Note: the PDK is modified. The flow below ran on ASAP7 with modified .lib files, in which the cells' delays, pin capacitances and power were randomly rescaled. The results are therefore not those of the original ASAP7. The other PDK files (.lef, .gds, wire RC) are unchanged.

## config.mk

```make
export PLATFORM = asap7
export DESIGN_NAME = passive_stim_gen
export DESIGN_NICKNAME = d
export VERILOG_FILES = /design/src/rtl/passive_stim_gen.sv
export SDC_FILE = /design/constraint.sdc
export NUM_CORES = 1
export LEC_CHECK = 0
export ABC_AREA = 1
export BC_NLDM_LIB_FILES = /design/modified/asap7sc7p5t_AO_RVT_FF_nldm_211120.lib /design/modified/asap7sc7p5t_INVBUF_RVT_FF_nldm_220122.lib /design/modified/asap7sc7p5t_OA_RVT_FF_nldm_211120.lib /design/modified/asap7sc7p5t_SIMPLE_RVT_FF_nldm_211120.lib /design/modified/asap7sc7p5t_SEQ_RVT_FF_nldm_220123.lib
export BUFFER_PORTS_ARGS = -buffer_cell BUFx2_ASAP7_75t_R
export CAP_MARGIN = 40
export CORE_AREA = 1 1 10.3 14.2
export CORNER = BC
export CTS_CLUSTER_DIAMETER = 40
export DETAILED_ROUTE_END_ITERATION = 12
export DIE_AREA = 0 0 11.3 15.2
export GPL_TIMING_DRIVEN = 0
export PLACE_DENSITY = 0.6
export SLEW_MARGIN = 10
export SYNTH_ARGS = -nofsm -noshare
export SYNTH_HDL_FRONTEND = slang
export SYNTH_SLANG_ARGS = --single-unit
```

## constraint.sdc

```tcl
# times in ps, capacitances in fF
create_clock -name clk -period 196 [get_ports clk]
set_clock_uncertainty 5 [all_clocks]
set_input_delay 9.8 -clock clk [delete_from_list [all_inputs] [get_ports clk]]
set_output_delay 9.8 -clock clk [all_outputs]
set_load 10 [all_outputs]
```

## src/rtl/passive_stim_gen.sv

```systemverilog
// Pattern stimulus generator: emits num_vec vectors (count/walk/gray/LFSR), each held
// hold+1 cycles, followed by a one-cycle flush and a one-cycle done pulse.
module passive_stim_gen #(
  parameter int              WIDTH     = 3,
  parameter int              CNT_W     = 8,
  parameter int              HOLD_W    = 4,
  parameter logic [WIDTH-1:0] LFSR_TAPS = WIDTH'(3'b110)
) (
  input  logic              clk,
  input  logic              reset,
  input  logic              start,
  input  logic [1:0]        mode,
  input  logic [CNT_W-1:0]  num_vec,
  input  logic [HOLD_W-1:0] hold,
  output logic [WIDTH-1:0]  stim,
  output logic              stim_valid,
  output logic              busy,
  output logic              done,
  output logic [1:0]        dbgState
);

  typedef enum logic [1:0] {IDLE = 2'd0, RUN = 2'd1, FLUSH = 2'd2, DONE = 2'd3} state_t;

  state_t            stateR;
  logic [1:0]        modeR;
  logic [CNT_W-1:0]  numR;
  logic [HOLD_W-1:0] holdR;
  logic [CNT_W-1:0]  vecCnt;
  logic [HOLD_W-1:0] holdCnt;
  logic [WIDTH-1:0]  binR;

  assign dbgState = stateR;

  function automatic logic [WIDTH-1:0] seedVec(input logic [1:0] m);
    seedVec = (m == 2'd1 || m == 2'd3) ? WIDTH'(1) : '0;
  endfunction

  // Gray mode derives the output from the binary shadow counter, not from stim itself.
  function automatic logic [WIDTH-1:0] nextVec(input logic [1:0] m,
                                               input logic [WIDTH-1:0] s,
                                               input logic [WIDTH-1:0] b);
    logic [WIDTH-1:0] nb;
    nb = b + 1'b1;
    case (m)
      2'd0:    nextVec = s + 1'b1;
      2'd1:    nextVec = {s[WIDTH-2:0], s[WIDTH-1]};
      2'd2:    nextVec = nb ^ (nb >> 1);
      default: nextVec = {s[WIDTH-2:0], ^(s & LFSR_TAPS)};
    endcase
  endfunction

  always_ff @(posedge clk) begin
    if (reset) begin
      stateR     <= IDLE;
      modeR      <= '0;
      numR       <= '0;
      holdR      <= '0;
      vecCnt     <= '0;
      holdCnt    <= '0;
      binR       <= '0;
      stim       <= '0;
      stim_valid <= 1'b0;
      busy       <= 1'b0;
      done       <= 1'b0;
    end else begin
      case (stateR)
        IDLE: begin
          done <= 1'b0;
          if (start) begin
            modeR   <= mode;
            numR    <= num_vec;
            holdR   <= hold;
            vecCnt  <= '0;
            holdCnt <= '0;
            binR    <= '0;
            busy    <= 1'b1;
            if (num_vec != '0) begin
              stateR     <= RUN;
              stim       <= seedVec(mode);
              stim_valid <= 1'b1;
            end else begin
              stateR     <= FLUSH;
              stim       <= '0;
              stim_valid <= 1'b0;
            end
          end
        end
        RUN: begin
          if (holdCnt == holdR) begin
            holdCnt <= '0;
            if (vecCnt == numR - 1'b1) begin
              stateR     <= FLUSH;
              stim       <= '0;
              stim_valid <= 1'b0;
            end else begin
              vecCnt <= vecCnt + 1'b1;
              binR   <= binR + 1'b1;
              stim   <= nextVec(modeR, stim, binR);
            end
          end else begin
            holdCnt <= holdCnt + 1'b1;
          end
        end
        FLUSH: begin
          stateR     <= DONE;
          stim       <= '0;
          stim_valid <= 1'b0;
          busy       <= 1'b0;
          done       <= 1'b1;
        end
        default: begin
          stateR <= IDLE;
          done   <= 1'b0;
        end
      endcase
    end
  end

endmodule

```

## asap7_excerpts/config.mk

```make
# From asap7/config.mk (excerpt)
# A value set with ?= is a default, which the design's own settings replace.
export DONT_USE_CELLS          = *x1p*_ASAP7* *xp*_ASAP7*
export DONT_USE_CELLS          += SDF* ICG*
export MIN_ROUTING_LAYER       ?= M2
export MIN_CLK_ROUTING_LAYER   ?= M4
export MAX_ROUTING_LAYER       ?= M7
```

## asap7_excerpts/tech.lef

```lef
# From asap7/lef/asap7_tech_1x_201209.lef (excerpt)
LAYER M1
  TYPE ROUTING ;
  DIRECTION VERTICAL ;
  PITCH 0.036 ;
  WIDTH 0.018 ;
END M1
LAYER M2
  TYPE ROUTING ;
  DIRECTION HORIZONTAL ;
  WIDTH 0.018 ;
  PITCH 0.045 0.036 ;
END M2
LAYER M3
  TYPE ROUTING ;
  DIRECTION VERTICAL ;
  PITCH 0.036 ;
  WIDTH 0.018 ;
END M3
LAYER M4
  TYPE ROUTING ;
  DIRECTION HORIZONTAL ;
  PITCH 0.048 ;
  WIDTH 0.024 ;
END M4
LAYER M5
  TYPE ROUTING ;
  DIRECTION VERTICAL ;
  PITCH 0.048 ;
  WIDTH 0.024 ;
END M5
LAYER M6
  TYPE ROUTING ;
  DIRECTION HORIZONTAL ;
  PITCH 0.064 ;
  WIDTH 0.032 ;
END M6
LAYER M7
  TYPE ROUTING ;
  DIRECTION VERTICAL ;
  PITCH 0.064 ;
  WIDTH 0.032 ;
  TYPE ROUTING ;
  DIRECTION VERTICAL ;
END M7
# From asap7/lef/asap7sc7p5t_28_R_1x_220121a.lef (excerpt)
SITE asap7sc7p5t
  CLASS CORE ;
  SIZE 0.054 BY 0.270 ;
END asap7sc7p5t
```

## asap7_excerpts/setRC.tcl

```tcl
# From asap7/setRC.tcl (excerpt)
# Resistance in kohm and capacitance in fF, per um of wire. Final timing uses extracted values instead.
set_layer_rc -layer M2 -resistance 4.62311E-02 -capacitance 1.84542E-01
set_layer_rc -layer M3 -resistance 3.63251E-02 -capacitance 1.53955E-01
set_layer_rc -layer M4 -resistance 2.03083E-02 -capacitance 1.89434E-01
set_layer_rc -layer M5 -resistance 1.93005E-02 -capacitance 1.71593E-01
set_layer_rc -layer M6 -resistance 1.18619E-02 -capacitance 1.76146E-01
set_layer_rc -layer M7 -resistance 1.25311E-02 -capacitance 1.47030E-01
set_wire_rc -signal -resistance 3.23151E-02 -capacitance 1.73323E-01
set_wire_rc -clock -resistance 5.13971E-02 -capacitance 1.44549E-01
```

## asap7_excerpts/modified/cells.lib

```liberty
/* modified .lib (not the original values) */
/* Excerpt of the modified library that the flow read. Cells: for some kinds of gate, the type with
   the most total area after synthesis of run 1. It also covers part of the worst setup path after
   synthesis of run 1. Some of that path's arcs have their delay table, with only the index points
   near the path's slews and loads. Further tables are examples, with their first few index points
   only. Units and nominal conditions, the same in each file, are given once. Everything else is
   left out. */
/* /design/modified/asap7sc7p5t_AO_RVT_FF_nldm_211120.lib (modified) */
library (asap7sc7p5t_AO_RVT_FF_nldm_211120) {
  delay_model : table_lookup;
  capacitive_load_unit (1,ff);
  leakage_power_unit : "1pW";
  time_unit : "1ps";
  voltage_unit : "1V";
  input_threshold_pct_fall : 50;
  input_threshold_pct_rise : 50;
  nom_voltage : 0.77;
  output_threshold_pct_fall : 50;
  output_threshold_pct_rise : 50;
  slew_lower_threshold_pct_fall : 10;
  slew_lower_threshold_pct_rise : 10;
  slew_upper_threshold_pct_fall : 90;
  slew_upper_threshold_pct_rise : 90;
  lu_table_template (delay_template_7x7_x1) {
    variable_1 : input_net_transition;
    variable_2 : total_output_net_capacitance;
  }
  cell (AO21x1_ASAP7_75t_R) {
    area : 0.08748;
    leakage_power () {
      value : 147.627;
    }
    pin (Y) {
      direction : output;
      function : "(A1 * A2) + (B)";
      timing () {
        related_pin : "A1";
        timing_sense : positive_unate;
        timing_type : combinational;
        cell_rise (delay_template_7x7_x1) {
          index_1 ("5, 10, 20");
          index_2 ("0.72, 1.44");
          values ( \
            "15.3819, 18.2195", \
            "16.4771, 19.3194", \
            "18.2905, 21.1848" \
          );
        }
      }
    }
    pin (A1) {
      direction : input;
      capacitance : 0.589008;
    }
    pin (A2) {
      direction : input;
      capacitance : 0.602464;
    }
    pin (B) {
      direction : input;
      capacitance : 0.60274;
    }
  }
}
/* /design/modified/asap7sc7p5t_INVBUF_RVT_FF_nldm_220122.lib (modified) */
library (asap7sc7p5t_INVBUF_RVT_FF_nldm_211120) {
  lu_table_template (delay_template_7x7_x1) {
    variable_1 : input_net_transition;
    variable_2 : total_output_net_capacitance;
  }
  cell (BUFx2_ASAP7_75t_R) {
    area : 0.0729;
    leakage_power () {
      value : 144.384;
    }
    pin (Y) {
      direction : output;
      function : "A";
    }
    pin (A) {
      direction : input;
      capacitance : 0.461634;
    }
  }
  cell (BUFx6f_ASAP7_75t_R) {
    area : 0.1458;
    pin (Y) {
      direction : output;
      function : "A";
      timing () {
        related_pin : "A";
        timing_sense : positive_unate;
        timing_type : combinational;
        cell_fall (delay_template_7x7_x1) {
          index_1 ("20, 40");
          index_2 ("5.76, 11.52, 23.04");
          values ( \
            "18.8081, 21.6268, 26.6702", \
            "23.4936, 26.443, 31.5952" \
          );
        }
      }
    }
    pin (A) {
      direction : input;
      capacitance : 1.06653;
    }
  }
  cell (INVx1_ASAP7_75t_R) {
    area : 0.04374;
    leakage_power () {
      value : 62.9493;
    }
    pin (Y) {
      direction : output;
      function : "!A";
    }
    pin (A) {
      direction : input;
      capacitance : 0.663205;
    }
  }
  cell (INVx3_ASAP7_75t_R) {
    area : 0.0729;
    pin (Y) {
      direction : output;
      function : "!A";
      timing () {
        related_pin : "A";
        timing_sense : negative_unate;
        timing_type : combinational;
        cell_fall (delay_template_7x7_x1) {
          index_1 ("20, 40, 80");
          index_2 ("2.88, 5.76, 11.52");
          values ( \
            "12.7674, 17.9326, 25.9039", \
            "16.0837, 23.0373, 33.6596", \
            "20.113, 29.424, 43.6283" \
          );
        }
      }
    }
    pin (A) {
      direction : input;
      capacitance : 1.90067;
    }
  }
}
/* /design/modified/asap7sc7p5t_OA_RVT_FF_nldm_211120.lib (modified) */
library (asap7sc7p5t_OA_RVT_FF_nldm_211120) {
  lu_table_template (delay_template_7x7_x1) {
    variable_1 : input_net_transition;
    variable_2 : total_output_net_capacitance;
  }
  cell (OA211x2_ASAP7_75t_R) {
    area : 0.11664;
    leakage_power () {
      value : 176.891;
    }
    pin (Y) {
      direction : output;
      function : "(A1 * B * C) + (A2 * B * C)";
      timing () {
        related_pin : "A1";
        timing_sense : positive_unate;
        timing_type : combinational;
        cell_rise (delay_template_7x7_x1) {
          index_1 ("5, 10, 20");
          index_2 ("1.44, 2.88, 5.76");
          values ( \
            "20.327, 23.3557, 28.358", \
            "21.8176, 24.7459, 29.7722", \
            "24.6877, 27.687, 32.6945" \
          );
        }
      }
    }
    pin (A1) {
      direction : input;
      capacitance : 0.459991;
    }
    pin (A2) {
      direction : input;
      capacitance : 0.484856;
    }
    pin (B) {
      direction : input;
      capacitance : 0.371464;
    }
    pin (C) {
      direction : input;
      capacitance : 0.380172;
    }
  }
}
/* /design/modified/asap7sc7p5t_SIMPLE_RVT_FF_nldm_211120.lib (modified) */
library (asap7sc7p5t_SIMPLE_RVT_FF_nldm_250407) {
  lu_table_template (delay_template_7x7) {
    variable_1 : input_net_transition;
    variable_2 : total_output_net_capacitance;
  }
  power_lut_template (power_template_7x7) {
    variable_1 : input_transition_time;
    variable_2 : total_output_net_capacitance;
  }
  cell (AND2x2_ASAP7_75t_R) {
    area : 0.08748;
    cell_leakage_power : 193.746;
    leakage_power () {
      value : 193.746;
    }
    pin (Y) {
      direction : output;
      function : "(A * B)";
      timing () {
        related_pin : "A";
        timing_sense : positive_unate;
        timing_type : combinational;
        cell_rise (delay_template_7x7) {
          index_1 ("5, 10");
          index_2 ("1.44, 2.88");
          values ( \
            "12.4608, 14.5945", \
            "13.2926, 15.4242" \
          );
        }
      }
    }
    pin (A) {
      direction : input;
      capacitance : 0.503319;
    }
    pin (B) {
      direction : input;
      capacitance : 0.51354;
    }
  }
  cell (NAND2x1_ASAP7_75t_R) {
    area : 0.08748;
    cell_leakage_power : 127.06;
    leakage_power () {
      value : 127.06;
    }
    pin (Y) {
      direction : output;
      function : "(!A) + (!B)";
      timing () {
        related_pin : "A";
        timing_sense : negative_unate;
        timing_type : combinational;
        cell_rise (delay_template_7x7) {
          index_1 ("5, 10");
          index_2 ("0.72, 1.44, 2.88");
          values ( \
            "7.21209, 9.0742, 12.6938", \
            "8.7364, 10.6096, 14.2539" \
          );
        }
      }
      internal_power () {
        related_pin : "B";
        rise_power (power_template_7x7) {
          index_1 ("5, 10, 20");
          index_2 ("0.72, 1.44");
          values ( \
            "0.359999, 0.393595", \
            "0.32834, 0.357489", \
            "0.317148, 0.334586" \
          );
        }
      }
    }
    pin (A) {
      direction : input;
      capacitance : 0.755286;
    }
    pin (B) {
      direction : input;
      capacitance : 0.756385;
    }
  }
  cell (NOR2x1_ASAP7_75t_R) {
    area : 0.08748;
    cell_leakage_power : 53.2126;
    leakage_power () {
      value : 53.2126;
    }
    pin (Y) {
      direction : output;
      function : "(!A * !B)";
      timing () {
        related_pin : "B";
        timing_sense : negative_unate;
        timing_type : combinational;
        cell_rise (delay_template_7x7) {
          index_1 ("10, 20, 40");
          index_2 ("0.72, 1.44");
          values ( \
            "6.17463, 7.92128", \
            "7.65975, 9.9981", \
            "9.64942, 12.6889" \
          );
        }
      }
      internal_power () {
        related_pin : "B";
        rise_power (power_template_7x7) {
          index_1 ("5, 10");
          index_2 ("0.72, 1.44");
          values ( \
            "0.635227, 0.649907", \
            "0.618905, 0.631079" \
          );
        }
      }
    }
    pin (A) {
      direction : input;
      capacitance : 0.71903;
    }
    pin (B) {
      direction : input;
      capacitance : 0.728765;
    }
  }
  cell (NOR2x2_ASAP7_75t_R) {
    area : 0.1458;
    pin (Y) {
      direction : output;
      function : "(!A * !B)";
      timing () {
        related_pin : "B";
        timing_sense : negative_unate;
        timing_type : combinational;
        cell_fall (delay_template_7x7) {
          index_1 ("20, 40");
          index_2 ("5.76, 11.52");
          values ( \
            "13.2273, 19.0504", \
            "16.9116, 24.1278" \
          );
        }
      }
    }
    pin (A) {
      direction : input;
      capacitance : 1.39148;
    }
    pin (B) {
      direction : input;
      capacitance : 1.46954;
    }
  }
  cell (NOR3x2_ASAP7_75t_R) {
    area : 0.2916;
    pin (Y) {
      direction : output;
      function : "(!A * !B * !C)";
      timing () {
        related_pin : "B";
        timing_sense : negative_unate;
        timing_type : combinational;
        cell_rise (delay_template_7x7) {
          index_1 ("10, 20, 40");
          index_2 ("2.88, 5.76, 11.52");
          values ( \
            "9.80423, 13.0507, 19.43", \
            "11.4588, 15.0271, 21.452", \
            "13.6964, 17.9154, 25.2103" \
          );
        }
      }
    }
    pin (A) {
      direction : input;
      capacitance : 1.91431;
    }
    pin (B) {
      direction : input;
      capacitance : 1.87139;
    }
    pin (C) {
      direction : input;
      capacitance : 1.73704;
    }
  }
  cell (OR4x1_ASAP7_75t_R) {
    area : 0.10206;
    cell_leakage_power : 149.555;
    leakage_power () {
      value : 149.555;
    }
    pin (Y) {
      direction : output;
      function : "(A) + (B) + (C) + (D)";
      timing () {
        related_pin : "A";
        timing_sense : positive_unate;
        timing_type : combinational;
        cell_rise (delay_template_7x7) {
          index_1 ("5, 10, 20");
          index_2 ("0.72, 1.44");
          values ( \
            "15.4057, 18.5866", \
            "17.6069, 20.7916", \
            "20.6412, 23.8894" \
          );
        }
      }
    }
    pin (A) {
      direction : input;
      capacitance : 0.604376;
    }
    pin (B) {
      direction : input;
      capacitance : 0.564553;
    }
    pin (C) {
      direction : input;
      capacitance : 0.563347;
    }
    pin (D) {
      direction : input;
      capacitance : 0.580008;
    }
  }
  cell (XOR2x2_ASAP7_75t_R) {
    area : 0.16038;
    cell_leakage_power : 187.687;
    leakage_power () {
      value : 187.687;
    }
    pin (Y) {
      direction : output;
      function : "(A * !B) + (!A * B)";
      timing () {
        related_pin : "A";
        timing_sense : non_unate;
        timing_type : combinational;
        cell_rise (delay_template_7x7) {
          index_1 ("5, 10");
          index_2 ("1.44, 2.88");
          values ( \
            "33.3287, 37.0587", \
            "35.4458, 39.1818" \
          );
        }
      }
    }
    pin (A) {
      direction : input;
      capacitance : 0.85641;
    }
    pin (B) {
      direction : input;
      capacitance : 0.930296;
    }
  }
}
/* /design/modified/asap7sc7p5t_SEQ_RVT_FF_nldm_220123.lib (modified) */
library (asap7sc7p5t_SEQ_RVT_FF_nldm_220123) {
  lu_table_template (delay_template_7x7) {
    variable_1 : input_net_transition;
    variable_2 : total_output_net_capacitance;
  }
  power_lut_template (passive_power_template_7x1) {
    variable_1 : input_transition_time;
  }
  cell (DFFHQNx1_ASAP7_75t_R) {
    area : 0.2916;
    leakage_power () {
      value : 206.456;
    }
    pin (QN) {
      direction : output;
      function : "IQN";
      timing () {
        related_pin : "CLK";
        timing_sense : non_unate;
        timing_type : rising_edge;
        cell_rise (delay_template_7x7) {
          index_1 ("5, 10, 20");
          index_2 ("2.88, 5.76");
          values ( \
            "49.3382, 59.9134", \
            "51.1238, 61.7228", \
            "54.138, 64.715" \
          );
        }
      }
    }
    pin (CLK) {
      direction : input;
      capacitance : 0.433268;
      internal_power () {
        when : "(!D * !QN)";
        fall_power (passive_power_template_7x1) {
          index_1 ("5, 10, 20");
          values ( \
            "0.897824, 0.890577, 0.884126" \
          );
        }
      }
    }
    pin (D) {
      direction : input;
      capacitance : 0.51572;
    }
    ff (IQN,IQNN) {
      clocked_on : "CLK";
      next_state : "!D";
    }
  }
}
```

Results with the modified .lib:
After elaboration in Yosys (flattened, before gate mapping)
Cells that the tools add are included.
{"block": "word_totals", "regBits": 37, "elab_cells": 75, "input_bits": 17, "output_inout_bits": 8}
{"block": "classes", "n_bitwise": 1, "muxes": 31, "n_eq_ne": 12, "add_sub_neg": 5, "n_reduce_logical": 15}
{"operator": "8-bit two-way mux", "count": 3}
{"operator": "3-bit two-way mux", "count": 6}
{"operator": "3-bit case mux with 3 select lines", "count": 2}
{"operator": "8-bit case mux with 2 select lines", "count": 1}
{"operator": "8-bit by 1-bit adder with 8-bit output, second input constant", "count": 1}
{"operator": "8-bit == test", "count": 1}
{"operator": "2-bit two-way mux", "count": 4}
{"operator": "4-bit two-way mux", "count": 2}
{"operator": "2-bit inequality test, second input constant", "count": 4}
{"operator": "4-bit case mux with 2 select lines", "count": 1}
{"operator": "4-bit AND reduction", "count": 2}
{"operator": "8-bit nonzero test", "count": 1}
{"operator": "8-bit by 1-bit subtractor with 8-bit output, second input constant", "count": 1}
{"operator": "1-bit two-way mux", "count": 7}
{"operator": "3-bit by 1-bit adder with 3-bit output, second input constant", "count": 2}
{"operator": "2-bit by 1-bit == test with 1-bit output, second input constant", "count": 3}
{"operator": "2-bit == test, second input constant", "count": 3}
{"operator": "2-bit case mux with 3 select lines", "count": 1}
{"operator": "3-bit case mux with 2 select lines", "count": 1}
{"operator": "2-bit AND reduction", "count": 3}
{"operator": "3-bit AND reduction", "count": 2}
{"operator": "4-bit by 1-bit adder with 4-bit output, second input constant", "count": 1}
{"operator": "4-bit == test", "count": 1}
{"operator": "2-bit zero test", "count": 2}
{"operator": "7 further kinds", "count": 9}

Logic depth before layout (Yosys ltp)
Gate-level depths: netlist of run 1.
{"block": "logic_depth", "depth_word": 6, "ltp_mapped": 13}

Worst setup path before layout of run 1
OpenSTA, ideal clock, no wires.
{"block": "synth_path", "path_kind": "flip-flop to flip-flop", "start": "register stateR[1] (netlist: dbgState[1])", "end": "register vecCnt[7]", "setup_time_ps": 17.4, "arrival_time_ps": 185.0, "required_ps": 173.6, "n_path_buf": 1, "path_slack_ps": -11.3, "path_stages_with_launch": 10, "cell_sequence": "DFFHQNx1 -> INVx2 -> BUFx6f -> NOR2x2 -> INVx3 -> NOR3x2 -> NOR2x2 -> NOR2x1 -> NOR2x1 -> NOR2x2"}
{"block": "synth_between", "elab_chain_len": 3, "word_cells_on_any_way": 8}
{"item": "start: declaration", "line_no": "24", "text": "state_t stateR;"}
{"item": "start signal: assignment", "line_no": "54", "text": "stateR <= IDLE;"}
{"item": "start signal: assignment", "line_no": "78", "text": "stateR <= RUN;"}
{"item": "start signal: assignment", "line_no": "82", "text": "stateR <= FLUSH;"}
{"item": "2-bit by 1-bit == test with 1-bit output or 2-bit zero test (tied branches)", "line_no": "66", "text": "case (stateR)"}
{"item": "2-bit inequality test (no source line) or 2-bit nonzero test (tied branches)"}
{"item": "4-bit AND reduction (no source line)"}
{"item": "end signal: assignment", "line_no": "96", "text": "vecCnt <= vecCnt + 1'b1;"}
{"item": "end: declaration", "line_no": "28", "text": "logic [CNT_W-1:0] vecCnt;"}
Parallel ways exist; a longest one is shown, timed or not.
A chain may end at the register's enable or synchronous reset.

Worst setup path in the final report of run 1
{"block": "layout_path", "start": "register numR[1]", "end": "register vecCnt[7]"}
{"block": "layout_between", "elab_chain_len": 4}
{"item": "start: declaration", "line_no": "26", "text": "logic [CNT_W-1:0] numR;"}
{"item": "start signal: assignment", "line_no": "71", "text": "numR <= num_vec;"}
{"item": "8-bit by 1-bit subtractor with 8-bit output", "line_no": "91", "text": "if (vecCnt == numR - 1'b1) begin"}
{"item": "8-bit == test", "line_no": "91"}
{"item": "2-bit inequality test (no source line)"}
{"item": "4-bit AND reduction (no source line)"}
Every way passes these cells.

Cells and area after synthesis of run 1, for the excerpt's cell types
{"lib_cell": "DFFHQNx1", "count": 37, "area_um2": 10.789}
{"lib_cell": "NOR2x1", "count": 58, "area_um2": 5.074}
{"lib_cell": "NAND2x1", "count": 26, "area_um2": 2.274}
{"lib_cell": "NOR2x2", "count": 10, "area_um2": 1.458}
{"lib_cell": "XOR2x2", "count": 9, "area_um2": 1.443}
{"lib_cell": "AND2x2", "count": 16, "area_um2": 1.400}
{"lib_cell": "INVx1", "count": 32, "area_um2": 1.400}
{"lib_cell": "OA211x2", "count": 10, "area_um2": 1.166}
{"lib_cell": "BUFx2", "count": 14, "area_um2": 1.021}
{"lib_cell": "OR4x1", "count": 9, "area_um2": 0.919}
{"lib_cell": "AO21x1", "count": 10, "area_um2": 0.875}
{"lib_cell": "NOR3x2", "count": 2, "area_um2": 0.583}
{"lib_cell": "INVx3", "count": 6, "area_um2": 0.437}
{"lib_cell": "BUFx6f", "count": 2, "area_um2": 0.292}
{"lib_cell": "types not in the excerpt (17)", "count": 82, "area_um2": 10.804}
{"lib_cell": "all cells", "count": 323, "area_um2": 39.935}

Slew, load and delay along the worst setup path after synthesis of run 1
OpenSTA, ideal clock, no wires.
{"block": "synth_launch", "path_kind": "flip-flop to flip-flop", "launch_clk_at_ps": 0.0}
{"lib_cell": "DFFHQNx1", "pins": "CLK to QN", "edges": "rise to rise", "input_transition_ps": 0.0, "load_fF": 4.09, "cell_delay_ps": 52.0, "out_arrival_ps": 52.0}
{"lib_cell": "INVx2", "pins": "A to Y", "edges": "rise to fall", "input_transition_ps": 37.9, "load_fF": 2.46, "cell_delay_ps": 17.4, "out_arrival_ps": 69.4}
{"lib_cell": "BUFx6f", "pins": "A to Y", "edges": "fall to fall", "input_transition_ps": 21.6, "load_fF": 15.88, "cell_delay_ps": 23.9, "out_arrival_ps": 93.3}
{"lib_cell": "NOR2x2", "pins": "B to Y", "edges": "fall to rise", "input_transition_ps": 17.9, "load_fF": 9.01, "cell_delay_ps": 16.9, "out_arrival_ps": 110.2}
{"lib_cell": "INVx3", "pins": "A to Y", "edges": "rise to fall", "input_transition_ps": 26.1, "load_fF": 4.43, "cell_delay_ps": 16.9, "out_arrival_ps": 127.1}
{"lib_cell": "NOR3x2", "pins": "B to Y", "edges": "fall to rise", "input_transition_ps": 20.6, "load_fF": 9.99, "cell_delay_ps": 19.8, "out_arrival_ps": 146.9}
{"lib_cell": "NOR2x2", "pins": "B to Y", "edges": "rise to fall", "input_transition_ps": 30.9, "load_fF": 7.53, "cell_delay_ps": 17.3, "out_arrival_ps": 164.2}
{"lib_cell": "NOR2x1", "pins": "B to Y", "edges": "fall to rise", "input_transition_ps": 21.5, "load_fF": 0.73, "cell_delay_ps": 7.8, "out_arrival_ps": 172.0}
{"lib_cell": "NOR2x1", "pins": "B to Y", "edges": "rise to fall", "input_transition_ps": 10.2, "load_fF": 1.47, "cell_delay_ps": 7.7, "out_arrival_ps": 179.7}
{"lib_cell": "NOR2x2", "pins": "B to Y", "edges": "fall to rise", "input_transition_ps": 10.8, "load_fF": 0.52, "cell_delay_ps": 5.2, "out_arrival_ps": 185.0}
{"block": "synth_path_end", "arrival_time_ps": 185.0, "required_ps": 173.6, "path_slack_ps": -11.3}

Results with the modified .lib:
==> results of run 1 <==
==> metal layers <==
| metal | vias to the layer above | track usage (%) | routed length (um) |
|---|---|---|---|
| M1 | 1145 | - | - |
| M2 | 1444 | 9.887 | 251 |
| M3 | 70 | 13.68 | 433 |
| M4 | 22 | 1.336 | 26 |
| M5 | 0 | 1.885 | 24 |
| M6 | 0 | 0 | 0 |
| M7 | - | 0 | 0 |
==> flip-flops by register name, summed over array words and instances (netlist names) <==
register / flops
modeR: 2
busy: 1
binR: 3
numR: 8
dbgState: 2
stim: 3
vecCnt: 8
done: 1
stim_valid: 1
holdR: 4
holdCnt: 4
==> worst min-delay path, delay by kind of cell <==
kind / cells / cell delay [ps]
AOI/OAI and AO/OA: 1 / 17
buffers and inverters: 2 / 24
and+or+nand+nor: 1 / 12
==> metrics by stage <==
step / hold WS [ps] / util (%)
floorplan: 15.22 / -
global placement: 20.38 / 37.15
detailed placement: 20.29 / 37.15
CTS: 0.6568 / 40.20
global route: 0.3505 / 40.97
finish: 1.278 / 40.97
==> logic make-up after synthesis <==
group,Yosys count,share of synthesized area (%)
XOR/XNOR,9,3.614
buffers and inverters,62,9.566
AO/OA/AOI/OAI,39,11.10
AND/OR/NAND/NOR,176,48.70
flip-flops,37,27.02
==> final cells by class <==
class / instances / area (um2)
fillers: 608 / 70.64
multi-input cells: 225 / 26.32
flip-flops and latches: 37 / 10.83
repair buffers: 54 / 4.374
well taps: 96 / 2.799
inverters: 43 / 2.216
plain buffers: 19 / 1.720
clock buffers: 7 / 0.6998
clock inverters: 1 / 0.07290
==> cell usage after synthesis (all sizes together), types with 9 or more instances <==
library cell   n  area, um2
INV           43      2.129
DFFHQN        37      10.79
NOR3          30      5.074
OA211         10      1.166
BUF           19      1.691
AND3          13      1.152
OR4            9     0.9185
NOR2          68      6.532
XOR2           9      1.443
AO21          10     0.8748
AND2          17      1.545
NAND2         35      3.587
==> where the power goes <==
| part | total (mW) | switching (mW) | internal (mW) |
|---|---|---|---|
| combinational | 0.881 | 0.474 | 0.407 |
| sequential | 0.548 | 0.0627 | 0.485 |
| clock | 0.175 | 0.0890 | 0.0863 |
| total | 1.60 | 0.625 | 0.978 |
==> repair_timing <==
item                                    CTS  global route
cloned                                    1             0
endpoints found under the setup margin   17            17
pin swaps                                10            11
gates resized for setup                  10             8
setup buffers                            13             1
hold buffers                             16             1
hold endpoints to repair                 21             1
==> how the worst max path moves through the flow <==
| stage | start | to | slack, ps | cells after the start |
|---|---|---|---|---|
| floorplan | numR[1] | vecCnt[7] | -11 | 13 |
| global placement | numR[1] | binR[2] | -28 | 13 |
| detailed placement | numR[1] | binR[2] | -28 | 13 |
| CTS | numR[1] | binR[2] | -5 | 11 |
| global route | numR[1] | stim_valid | -16 | 13 |
| finish | numR[1] | vecCnt[7] | -7 | 13 |
==> impl_results.md, run 1 <==
* Maximum cell stage delay along the critical path at 57 ps
* Max VDD drop at 5461 uV
* Post-DP HPWL at 579 um
* DIE HEIGHT at 15.20 um
* Worst Slack Setup Final at -7.351 ps
* Flop-to-flop setup slack at -7 ps
* Count of endpoints failing hold in the final timing report at 0
* Post-layout total power at 1.604 mW
* Detailed router's first-iteration violation count at 22
* Final instance area at 49.03 um2
* Max_cap viols at 0
* Global Route Usage Sum at 5.622%
* Power per standard cell area at 32710 nW/um2
* Minimum period implied by the final worst setup slack at 203.4 ps
* Clk root buf: BUFx4_ASAP7_75t_R
* Antenna diodes at 0
* Clock tree from TritonCTS: done
* Clk sink count at 37
* Hold Path End: numR[3]
* Prevailing post-synth register cell: DFFHQNx1_ASAP7_75t_R
* Maximum clock frequency at 4918 MHz
* Number of endpoints failing setup at the final stage at 16
* Status: finished, violations left
* Full die area at 171.8 um2
* Drt drc at 0
* Cell mode on critical path: NOR2x1_ASAP7_75t_R
* Hold wc startpoint: num_vec[3]
* Share of flip-flops with an asynchronous set or reset after synthesis at 0%
* Warnings, synthesis at 1
* Placement Rows at 48
* Pre-antenna DRT Iters at 4
* First-pass GRT wire length at 1.212 mm
* Starting Density at 33.37%
* Cells after synthesis at 323
* Max-slew headroom at the worst pin at 84.93%
* Detail Route Antenna Nets at 0
* R2r worst-path depth at 13
* Post-synthesis register bit count at 37
* Quantity of I/O buffers inserted on ports at 23
* Worst reg2reg startpoint: numR[1]
* Fraction of layout instances using a drive strength above 1 at 44.30%
* Clock Latency Late Sink at 43 ps
* Violations in the final reports: setup timing
* Part of the Yosys area used for sequential elements at 27.02%
* Final count of pins violating max slew at 0
* Cell area reported after detailed placement at 44.45 um2
* Delay-heaviest family, CP: simple AND/OR/NAND/NOR gates
* Actual transition at the worst max-transition pin at 48.21 ps
* Pin count of the biggest net entering global routing at 12
* Crit path buf inv count at 0
* Area growth from synthesis to final layout at 22.78%
* Element type at the critical path start: register
* Slowest CP cell: DFFHQNx2_ASAP7_75t_R
* Cell count of the worst hold path at 4
* Capture point of the worst reg-to-reg path: vecCnt[7]
* Leakage power of the design at 47.41 nW
* Worst Path Max Fanout at 7
* Number of levels in the clock H-tree at 2
* Type of element capturing the critical path: register
* Core footprint at 119.7 um2
* Avg Cell Area, Syn at 0.1236 um2
* Deepest clock path buffer count at 2
* Via count of the first global-routing pass at 2684
* Post-Syn Area at 39.94 um2
* Crit Path Class: register to register
* Worst setup timing slack at the placement stage at -28.03 ps
* Count of placed standard cells in the final layout, fillers left out at 482
* RSZ-0062 raised after global routing: yes
* Final sum of negative setup slack at -83.55 ps
* Layout Nets at 402
* I/O Pins at 25
* Number of cells in the design after placement at 442
* Detailed Route WL at 735 um
* Clock buffers created by TritonCTS at 5
* Post-detailed-route wirelength per cell at 1.525 um
* Class of the tightest hold or removal check: input port to register
* Detail-routed via count per cell at 5.562
* Most common cell after layout, fill and taps aside: NOR2x1_ASAP7_75t_R
* Chip width at 11.30 um
* Global-route congestion overflow total at 0
* Ratio of final minimum period to clock period at 103.8%
* Required arrival time at the worst endpoint at 225 ps
* CTS clock-pin slew for the worst setup and hold paths at 18 ps
* Final estimated routing congestion in global placement at 0.5339
* Most frequent cells in the layout: NOR2x1_ASAP7_75t_R, BUFx2_ASAP7_75t_R, DFFHQNx1_ASAP7_75t_R, INVx1_ASAP7_75t_R, NAND2x1_ASAP7_75t_R
* Chain of cells forming the critical path: NAND2x2 -> NOR2x1 -> NOR2x1 -> NOR2x1 -> NAND2x1 -> NAND2x1 -> NOR3x1 -> NAND2x2 -> NOR3x2 -> NOR2x2 -> NOR2x1 -> NOR2x1 -> NOR2x2
* Total number of vias at 2681
* Syn Nets at 340
* CP Data Arrival Time at 233 ps
* Netlist cell types at 31
Power figures use the tool's default switching activity.
==> run 2: changes to the inputs <==
- CTS_BUF_LIST: default -> BUFx2_ASAP7_75t_R
Results with the modified .lib:
==> impl_results.md, run 2 (synthesized netlist as in run 1, its figures left out) <==
* Global Route Usage Sum at 5.650% (+0.029 points)
* Utilization of the core after routing at 40.52% (-0.45 points)
* Final count of pins violating max slew at 0 (unchanged)
* Via count of the first global-routing pass at 2727 (+1.6%)
* Detail-routed via count per cell at 5.580 (+0.31%)
* Maximum clock frequency at 4874 MHz (-0.88%)
* Clock buffers created by TritonCTS at 5 (unchanged)
* Violations in the final reports: setup timing
* Layout Nets at 403 (+0.25%)
* First-pass GRT wire length at 1.218 mm (+0.50%)
* Required arrival time at the worst endpoint at 221 ps (-4 ps)
* Worst Slack Setup Final at -9.163 ps (-1.812 ps)
* Max_cap viols at 0 (unchanged)
* Clk sink count at 37 (unchanged)
* Global-route congestion overflow total at 0 (unchanged)
* Number of levels in the clock H-tree at 2 (unchanged)
* Type of element capturing the critical path: register
* Fraction of layout instances using a drive strength above 1 at 43.41% (-0.89 points)
* M4 layer wire length in the routed design at 27 um (+3.8%)
* Status: finished, violations left
* Class of the tightest hold or removal check: input port to register
* Pin count of the biggest net entering global routing at 12 (unchanged)
* Power per standard cell area at 31930 nW/um2 (-2.4%)
* Drt drc at 0 (unchanged)
* Final estimated routing congestion in global placement at 0.5339 (unchanged)
* Routed length on M2 at 250 um (-0.40%)
* Number of inserted filler cells in the final layout at 621 (+2.1%)
* Pre-antenna DRT Iters at 4 (unchanged)
* RSZ-0062 raised after global routing: yes
* Max VDD drop at 4936 uV (-9.6%)
* Clock tree from TritonCTS: done
* CTS clock-pin slew for the worst setup and hold paths at 26 ps (+8 ps)
* Clock Latency Late Sink at 39 ps (-4 ps)
* Worst setup timing slack at the placement stage at -28.03 ps (unchanged)
* Detailed Route WL at 736 um (+0.14%)
* Leakage power of the design at 46.54 nW (-1.8%)
* Clk root buf: BUFx2_ASAP7_75t_R
* CP Data Arrival Time at 230 ps (-2 ps)
* Most frequent cells in the layout: BUFx2_ASAP7_75t_R, NOR2x1_ASAP7_75t_R, DFFHQNx1_ASAP7_75t_R, INVx1_ASAP7_75t_R, NOR3x1_ASAP7_75t_R
* Total number of vias at 2695 (+0.52%)
* Cell mode on critical path: NAND2x2_ASAP7_75t_R
* Maximum cell stage delay along the critical path at 59 ps (+2 ps)
* Most common cell after layout, fill and taps aside: BUFx2_ASAP7_75t_R
* Count of endpoints failing hold in the final timing report at 0 (unchanged)
* Count of placed standard cells in the final layout, fillers left out at 483 (+0.21%)
* Full die area at 171.8 um2 (unchanged)
* Flop-to-flop setup slack at -9 ps (-2 ps)
* Post-detailed-route wirelength per cell at 1.524 um (about the same)
* Post-DP HPWL at 579 um (unchanged)
* I/O Pins at 25 (unchanged)
* Number of endpoints failing setup at the final stage at 16 (unchanged)
* DIE HEIGHT at 15.20 um (unchanged)
* Quantity of I/O buffers inserted on ports at 23 (unchanged)
* Routed length on M3 at 434 um (+0.23%)
* Actual transition at the worst max-transition pin at 48.15 ps (-0.06354 ps)
* Worst Path Max Fanout at 8 (+1)
* Registers with the most flip-flops: numR: 8 flops, vecCnt: 8 flops
* Detailed router's first-iteration violation count at 23 (+4.5%)
* Element type at the critical path start: register
* Area growth from synthesis to final layout at 21.43%
* Max-slew headroom at the worst pin at 84.95% (about the same)
* Core footprint at 119.7 um2 (unchanged)
* Minimum period implied by the final worst setup slack at 205.2 ps (+1.812 ps)
* Detail Route Antenna Nets at 0 (unchanged)
* Post-layout total power at 1.548 mW (-3.4%)
* Slowest CP cell: DFFHQNx2_ASAP7_75t_R
* Number of cells in the design after placement at 442 (unchanged)
* Antenna diodes at 0 (unchanged)
* Ratio of final minimum period to clock period at 104.7% (+0.92 points)
* Starting Density at 33.37% (unchanged)
* Deepest clock path buffer count at 2 (unchanged)
* Final sum of negative setup slack at -112.7 ps (-29.15 ps)
* Crit Path Class: register to register
* Chain of cells forming the critical path: NAND2x2 -> NOR3x2 -> NAND2x2 -> NAND3x1 -> NAND2x2 -> INVx3 -> NOR3x2 -> NOR2x2 -> NOR2x1 -> NOR2x1 -> NOR2x2
* Placement Rows at 48 (unchanged)
* Chip width at 11.30 um (unchanged)
run 2: cell count changes in the layout (fill, tap and decap cells not counted), sizes merged:
cell  change
INV       +1
run 2: report_power, final:
| group | total (mW) | switching, mW | internal (mW) |
|---|---|---|---|
| logic | 0.867 | 0.468 | 0.399 |
| clock network | 0.135 | 0.0876 | 0.0476 |
| registers | 0.547 | 0.0635 | 0.483 |
| total | 1.55 | 0.619 | 0.930 |
run 2: area by class of cell:
| cell class | instances | area, um2 | area share, % |
|---|---|---|---|
| tap | 96 | 2.799 | 5.773 |
| clock buffer | 6 | 0.4374 | 0.9020 |
| timing repair buffer | 55 | 4.476 | 9.230 |
| buffer | 19 | 1.691 | 3.488 |
| multi-input combinational | 225 | 25.92 | 53.46 |
| sequential | 37 | 10.83 | 22.34 |
| clock inverter | 2 | 0.1166 | 0.2405 |
| inverter | 43 | 2.216 | 4.570 |
run 2: worst max-delay path: cells and delay by family (launching register included):
kind	cells	cell delay (ps)
simple gates	10	118
buf+inv	1	9
flops	1	59
run 2: timing repair:
action | in CTS | in global routing
hold endpoints to repair | 21 | 0
gates resized for setup | 5 | 8
gates cloned | 1 | 0
pin swaps | 6 | 10
hold buffers | 16 | 0
setup buffers | 12 | 4
endpoints found under the setup margin | 17 | 17
run 2: per-layer routing:
metal  vias up  GRT usage [%]  share of wire [%]
M5           0          1.885                3.3
M7           -              0                  0
M2        1451          9.774                 34
M4          23          1.336                3.7
M6           0              0                  0
M3          71          13.89                 59
M1        1150              -                  -
run 2: final timing paths:
kind | startpoint | to | depth (start not counted)
hold reg to reg | binR[2] | binR[2] | 3
hold / removal | num_vec[1] | numR[1] | 4
setup reg to reg | numR[1] | vecCnt[7] | 11
setup / recovery | numR[1] | vecCnt[7] | 11
run 2: through the flow:
| step | instance area (um2) | hold WS (ps) |
|---|---|---|
| after floorplan | 39.98 | 15.22 |
| after global placement | 44.45 | 20.38 |
| after detailed placement | 44.45 | 20.29 |
| after CTS | 47.53 | 2.026 |
| after global routing | 48.49 | 1.139 |
| final | 48.49 | 4.058 |
==> run 3: changes to the inputs <==
- ABC_AREA: 1 -> default
- CORE_AREA: 1 1 10.3 14.2 -> 1 1 9.9 13.5
- DIE_AREA: 0 0 11.3 15.2 -> 0 0 10.9 14.5
Results with the modified .lib:
==> impl_results.md, run 3 <==
* Clock Latency Late Sink at 38 ps (about the same)
* Synth top area cells: DFFHQNx1_ASAP7_75t_R, BUFx2_ASAP7_75t_R, NAND2x1_ASAP7_75t_R
* Worst setup timing slack at the placement stage at -96.21 ps (-68.18 ps)
* Chip width at 10.90 um (-3.5%)
* Area share of the leading cell type in the synthesized netlist at 29.90% (+2.9 points)
* Detailed Route WL at 744 um (+1.1%)
* Violations in the final reports: setup timing
* Actual transition at the worst max-transition pin at 61.14 ps (+12.99 ps)
* CP Data Arrival Time at 303 ps (+72 ps)
* Clk sink count at 37 (unchanged)
* Maximum clock frequency at 3539 MHz (-27%)
* Detailed router's first-iteration violation count at 25 (+8.7%)
* Final count of pins violating max slew at 0 (unchanged)
* Class of the tightest hold or removal check: input port to register
* Netlist cell types at 33 (+6.5%)
* Placement Rows at 46 (-4.2%)
* Pin count of the biggest net entering global routing at 11 (-1)
* Number of inserted filler cells in the final layout at 558 (-10%)
* Clock tree from TritonCTS: done
* Syn Nets at 311 (-8.5%)
* Required arrival time at the worst endpoint at 216 ps (-5 ps)
* Max_cap viols at 0 (unchanged)
* Status: finished, violations left
* Ratio of final minimum period to clock period at 144.2% (+39 points)
* First-pass GRT wire length at 1.179 mm (-3.2%)
* Layout Nets at 390 (-3.2%)
* I/O Pins at 25 (unchanged)
* Deepest clock path buffer count at 2 (unchanged)
* Flop-to-flop setup slack at -87 ps (-77 ps)
* Warnings, synthesis at 1 (unchanged)
* Share of flip-flops with an asynchronous set or reset after synthesis at 0% (unchanged)
* Routed length on M2 at 288 um (+15%)
* Via count of the first global-routing pass at 2640 (-3.2%)
* Leading area contributor after synthesis: DFFHQNx1_ASAP7_75t_R
* Worst Path Max Fanout at 5 (-3)
* Global-route congestion overflow total at 0 (unchanged)
* Clk root buf: BUFx2_ASAP7_75t_R
* Antenna diodes at 0 (unchanged)
* Most frequent cells in the layout: BUFx2_ASAP7_75t_R, DFFHQNx1_ASAP7_75t_R, INVx1_ASAP7_75t_R, BUFx3_ASAP7_75t_R, NAND2x1_ASAP7_75t_R
* Detail-routed via count per cell at 5.989 (+7.3%)
* Post-detailed-route wirelength per cell at 1.600 um (+5.0%)
* Total number of vias at 2785 (+3.3%)
* Final sum of negative setup slack at -1356 ps (-1243 ps)
* Number of levels in the clock H-tree at 2 (unchanged)
* Drt drc at 0 (unchanged)
* Element type at the critical path start: register
* Global Route Usage Sum at 5.803% (+0.15 points)
* RSZ-0062 raised after global routing: yes
* Max-slew headroom at the worst pin at 80.89% (-4.1 points)
* DIE HEIGHT at 14.50 um (-4.6%)
* Max VDD drop at 4504 uV (-8.8%)
* Fraction of layout instances using a drive strength above 1 at 50.94% (+7.5 points)
* Post-synth top cells: DFFHQNx1_ASAP7_75t_R, BUFx2_ASAP7_75t_R, INVx1_ASAP7_75t_R
* Type of element capturing the critical path: register
* Full die area at 158.1 um2 (-8.0%)
* Avg Cell Area, Syn at 0.1227 um2 (-0.72%)
* Prevailing post-synth register cell: DFFHQNx1_ASAP7_75t_R
* Leakage power of the design at 50.30 nW (+8.1%)
* Post-Route Hold Slack at 8.609 ps (+4.551 ps)
* Starting Density at 32.81% (-0.56 points)
* Part of the Yosys area used for sequential elements at 29.90% (+2.9 points)
* Post-synthesis register bit count at 37 (unchanged)
* Core footprint at 110.0 um2 (-8.1%)
* Leading cell type by number of instances after synthesis: DFFHQNx1_ASAP7_75t_R
* Crit Path Class: register to register
* Count of endpoints failing hold in the final timing report at 0 (unchanged)
* Pre-antenna DRT Iters at 2 (-2)
* Registers with the most flip-flops: numR: 8 flops, vecCnt: 8 flops
* M4 layer wire length in the routed design at 32 um (+19%)
* Detail Route Antenna Nets at 0 (unchanged)
* Routed length on M3 at 401 um (-7.6%)
* Quantity of I/O buffers inserted on ports at 24 (+4.3%)
* Top layer used by detailed routing: M5
* Most common cell after layout, fill and taps aside: BUFx2_ASAP7_75t_R
* Minimum period implied by the final worst setup slack at 282.5 ps (+77.37 ps)
* Number of endpoints failing setup at the final stage at 20 (+4)
* Final estimated routing congestion in global placement at 0.5106 (-4.4%)
* Worst Slack Setup Final at -86.54 ps (-77.37 ps)
* CTS clock-pin slew for the worst setup and hold paths at 22 ps (-4 ps)
* Area growth from synthesis to final layout at 27.27%
* Post-Syn Area at 36.09 um2 (-9.6%)
* Power per standard cell area at 21690 nW/um2 (-32%)
* Post-DP HPWL at 525.3 um (-9.3%)
* Utilization of the core after routing at 41.75% (+1.2 points)
* Cells after synthesis at 294 (-9.0%)
* Clock buffers created by TritonCTS at 5 (unchanged)
==> run 3: critical path, cell delays in order (launching register included) <==
cell and delay (ps):
DFFHQNx1_ASAP7_75t_R 50, XOR2x2_ASAP7_75t_R 32, OR4x1_ASAP7_75t_R 54, OR3x1_ASAP7_75t_R 52
BUFx6f_ASAP7_75t_R 21, OR5x1_ASAP7_75t_R 44, AOI21x1_ASAP7_75t_R 12
==> run 3: repair_timing <==
action / CTS / global route
resized for setup: 7 / 2
setup endpoints to repair: 30 / 30
pin swaps: 14 / 16
hold buffers: 18 / 0
setup buffers: 12 / 17
hold endpoints to repair: 17 / 0
gates cloned: 1 / 1
==> run 3: area by class of cell <==
class                           count  area (um2)  area share, %
Buffer                             34       3.120          6.794
Clock buffer                        6      0.4374         0.9524
Clock inverter                      1     0.04374        0.09524
Inverter                           32       1.560          3.397
Multi-Input combinational cell    191       21.52          46.86
Sequential cell                    37       10.83          23.59
Tap cell                           92       2.683          5.841
Timing Repair Buffer               72       5.730          12.48
==> run 3: cells by family after synthesis <==
| logic type | Yosys count | synth area share, % |
|---|---|---|
| AO/OA/AOI/OAI | 64 | 21.74 |
| XOR/XNOR | 18 | 8.040 |
| buffers and inverters | 66 | 11.23 |
| flip-flops | 37 | 29.90 |
| AND/OR/NAND/NOR | 109 | 29.09 |
==> run 3: routing by layer <==
layer | global-route usage, % | up-vias
M4 | 1.458 | 15
M6 | 0 | 0
M5 | 2.141 | 0
M1 | - | 1171
M7 | 0 | -
M2 | 11.09 | 1511
M3 | 13.16 | 88
==> run 3: final timing paths <==
check | end | depth (start not counted) | startpoint
worst max-delay path | vecCnt[5] | 6 | holdCnt[3]
worst min-delay path | holdR[3] | 4 | hold[3]
worst max register to register | vecCnt[5] | 6 | holdCnt[3]
worst min register to register | busy | 2 | busy
==> run 3: through the flow <==
step / instance area (um2) / total power [mW] / instances
after floorplan: 36.74 / 0.7443 / 294
after global placement: 41.17 / 0.7918 / 410
after detailed placement: 41.17 / 0.7935 / 410
after CTS: 44.43 / 0.9491 / 448
after global routing: 45.93 / 1.026 / 465
final: 45.93 / 0.9963 / 465
==> run 3: power breakdown <==
| part | internal (mW) | switching (mW) | total, mW |
|---|---|---|---|
| combinational | 0.243 | 0.201 | 0.443 |
| sequential | 0.403 | 0.0219 | 0.425 |
| clock | 0.0442 | 0.0834 | 0.128 |
| total | 0.690 | 0.306 | 0.996 |
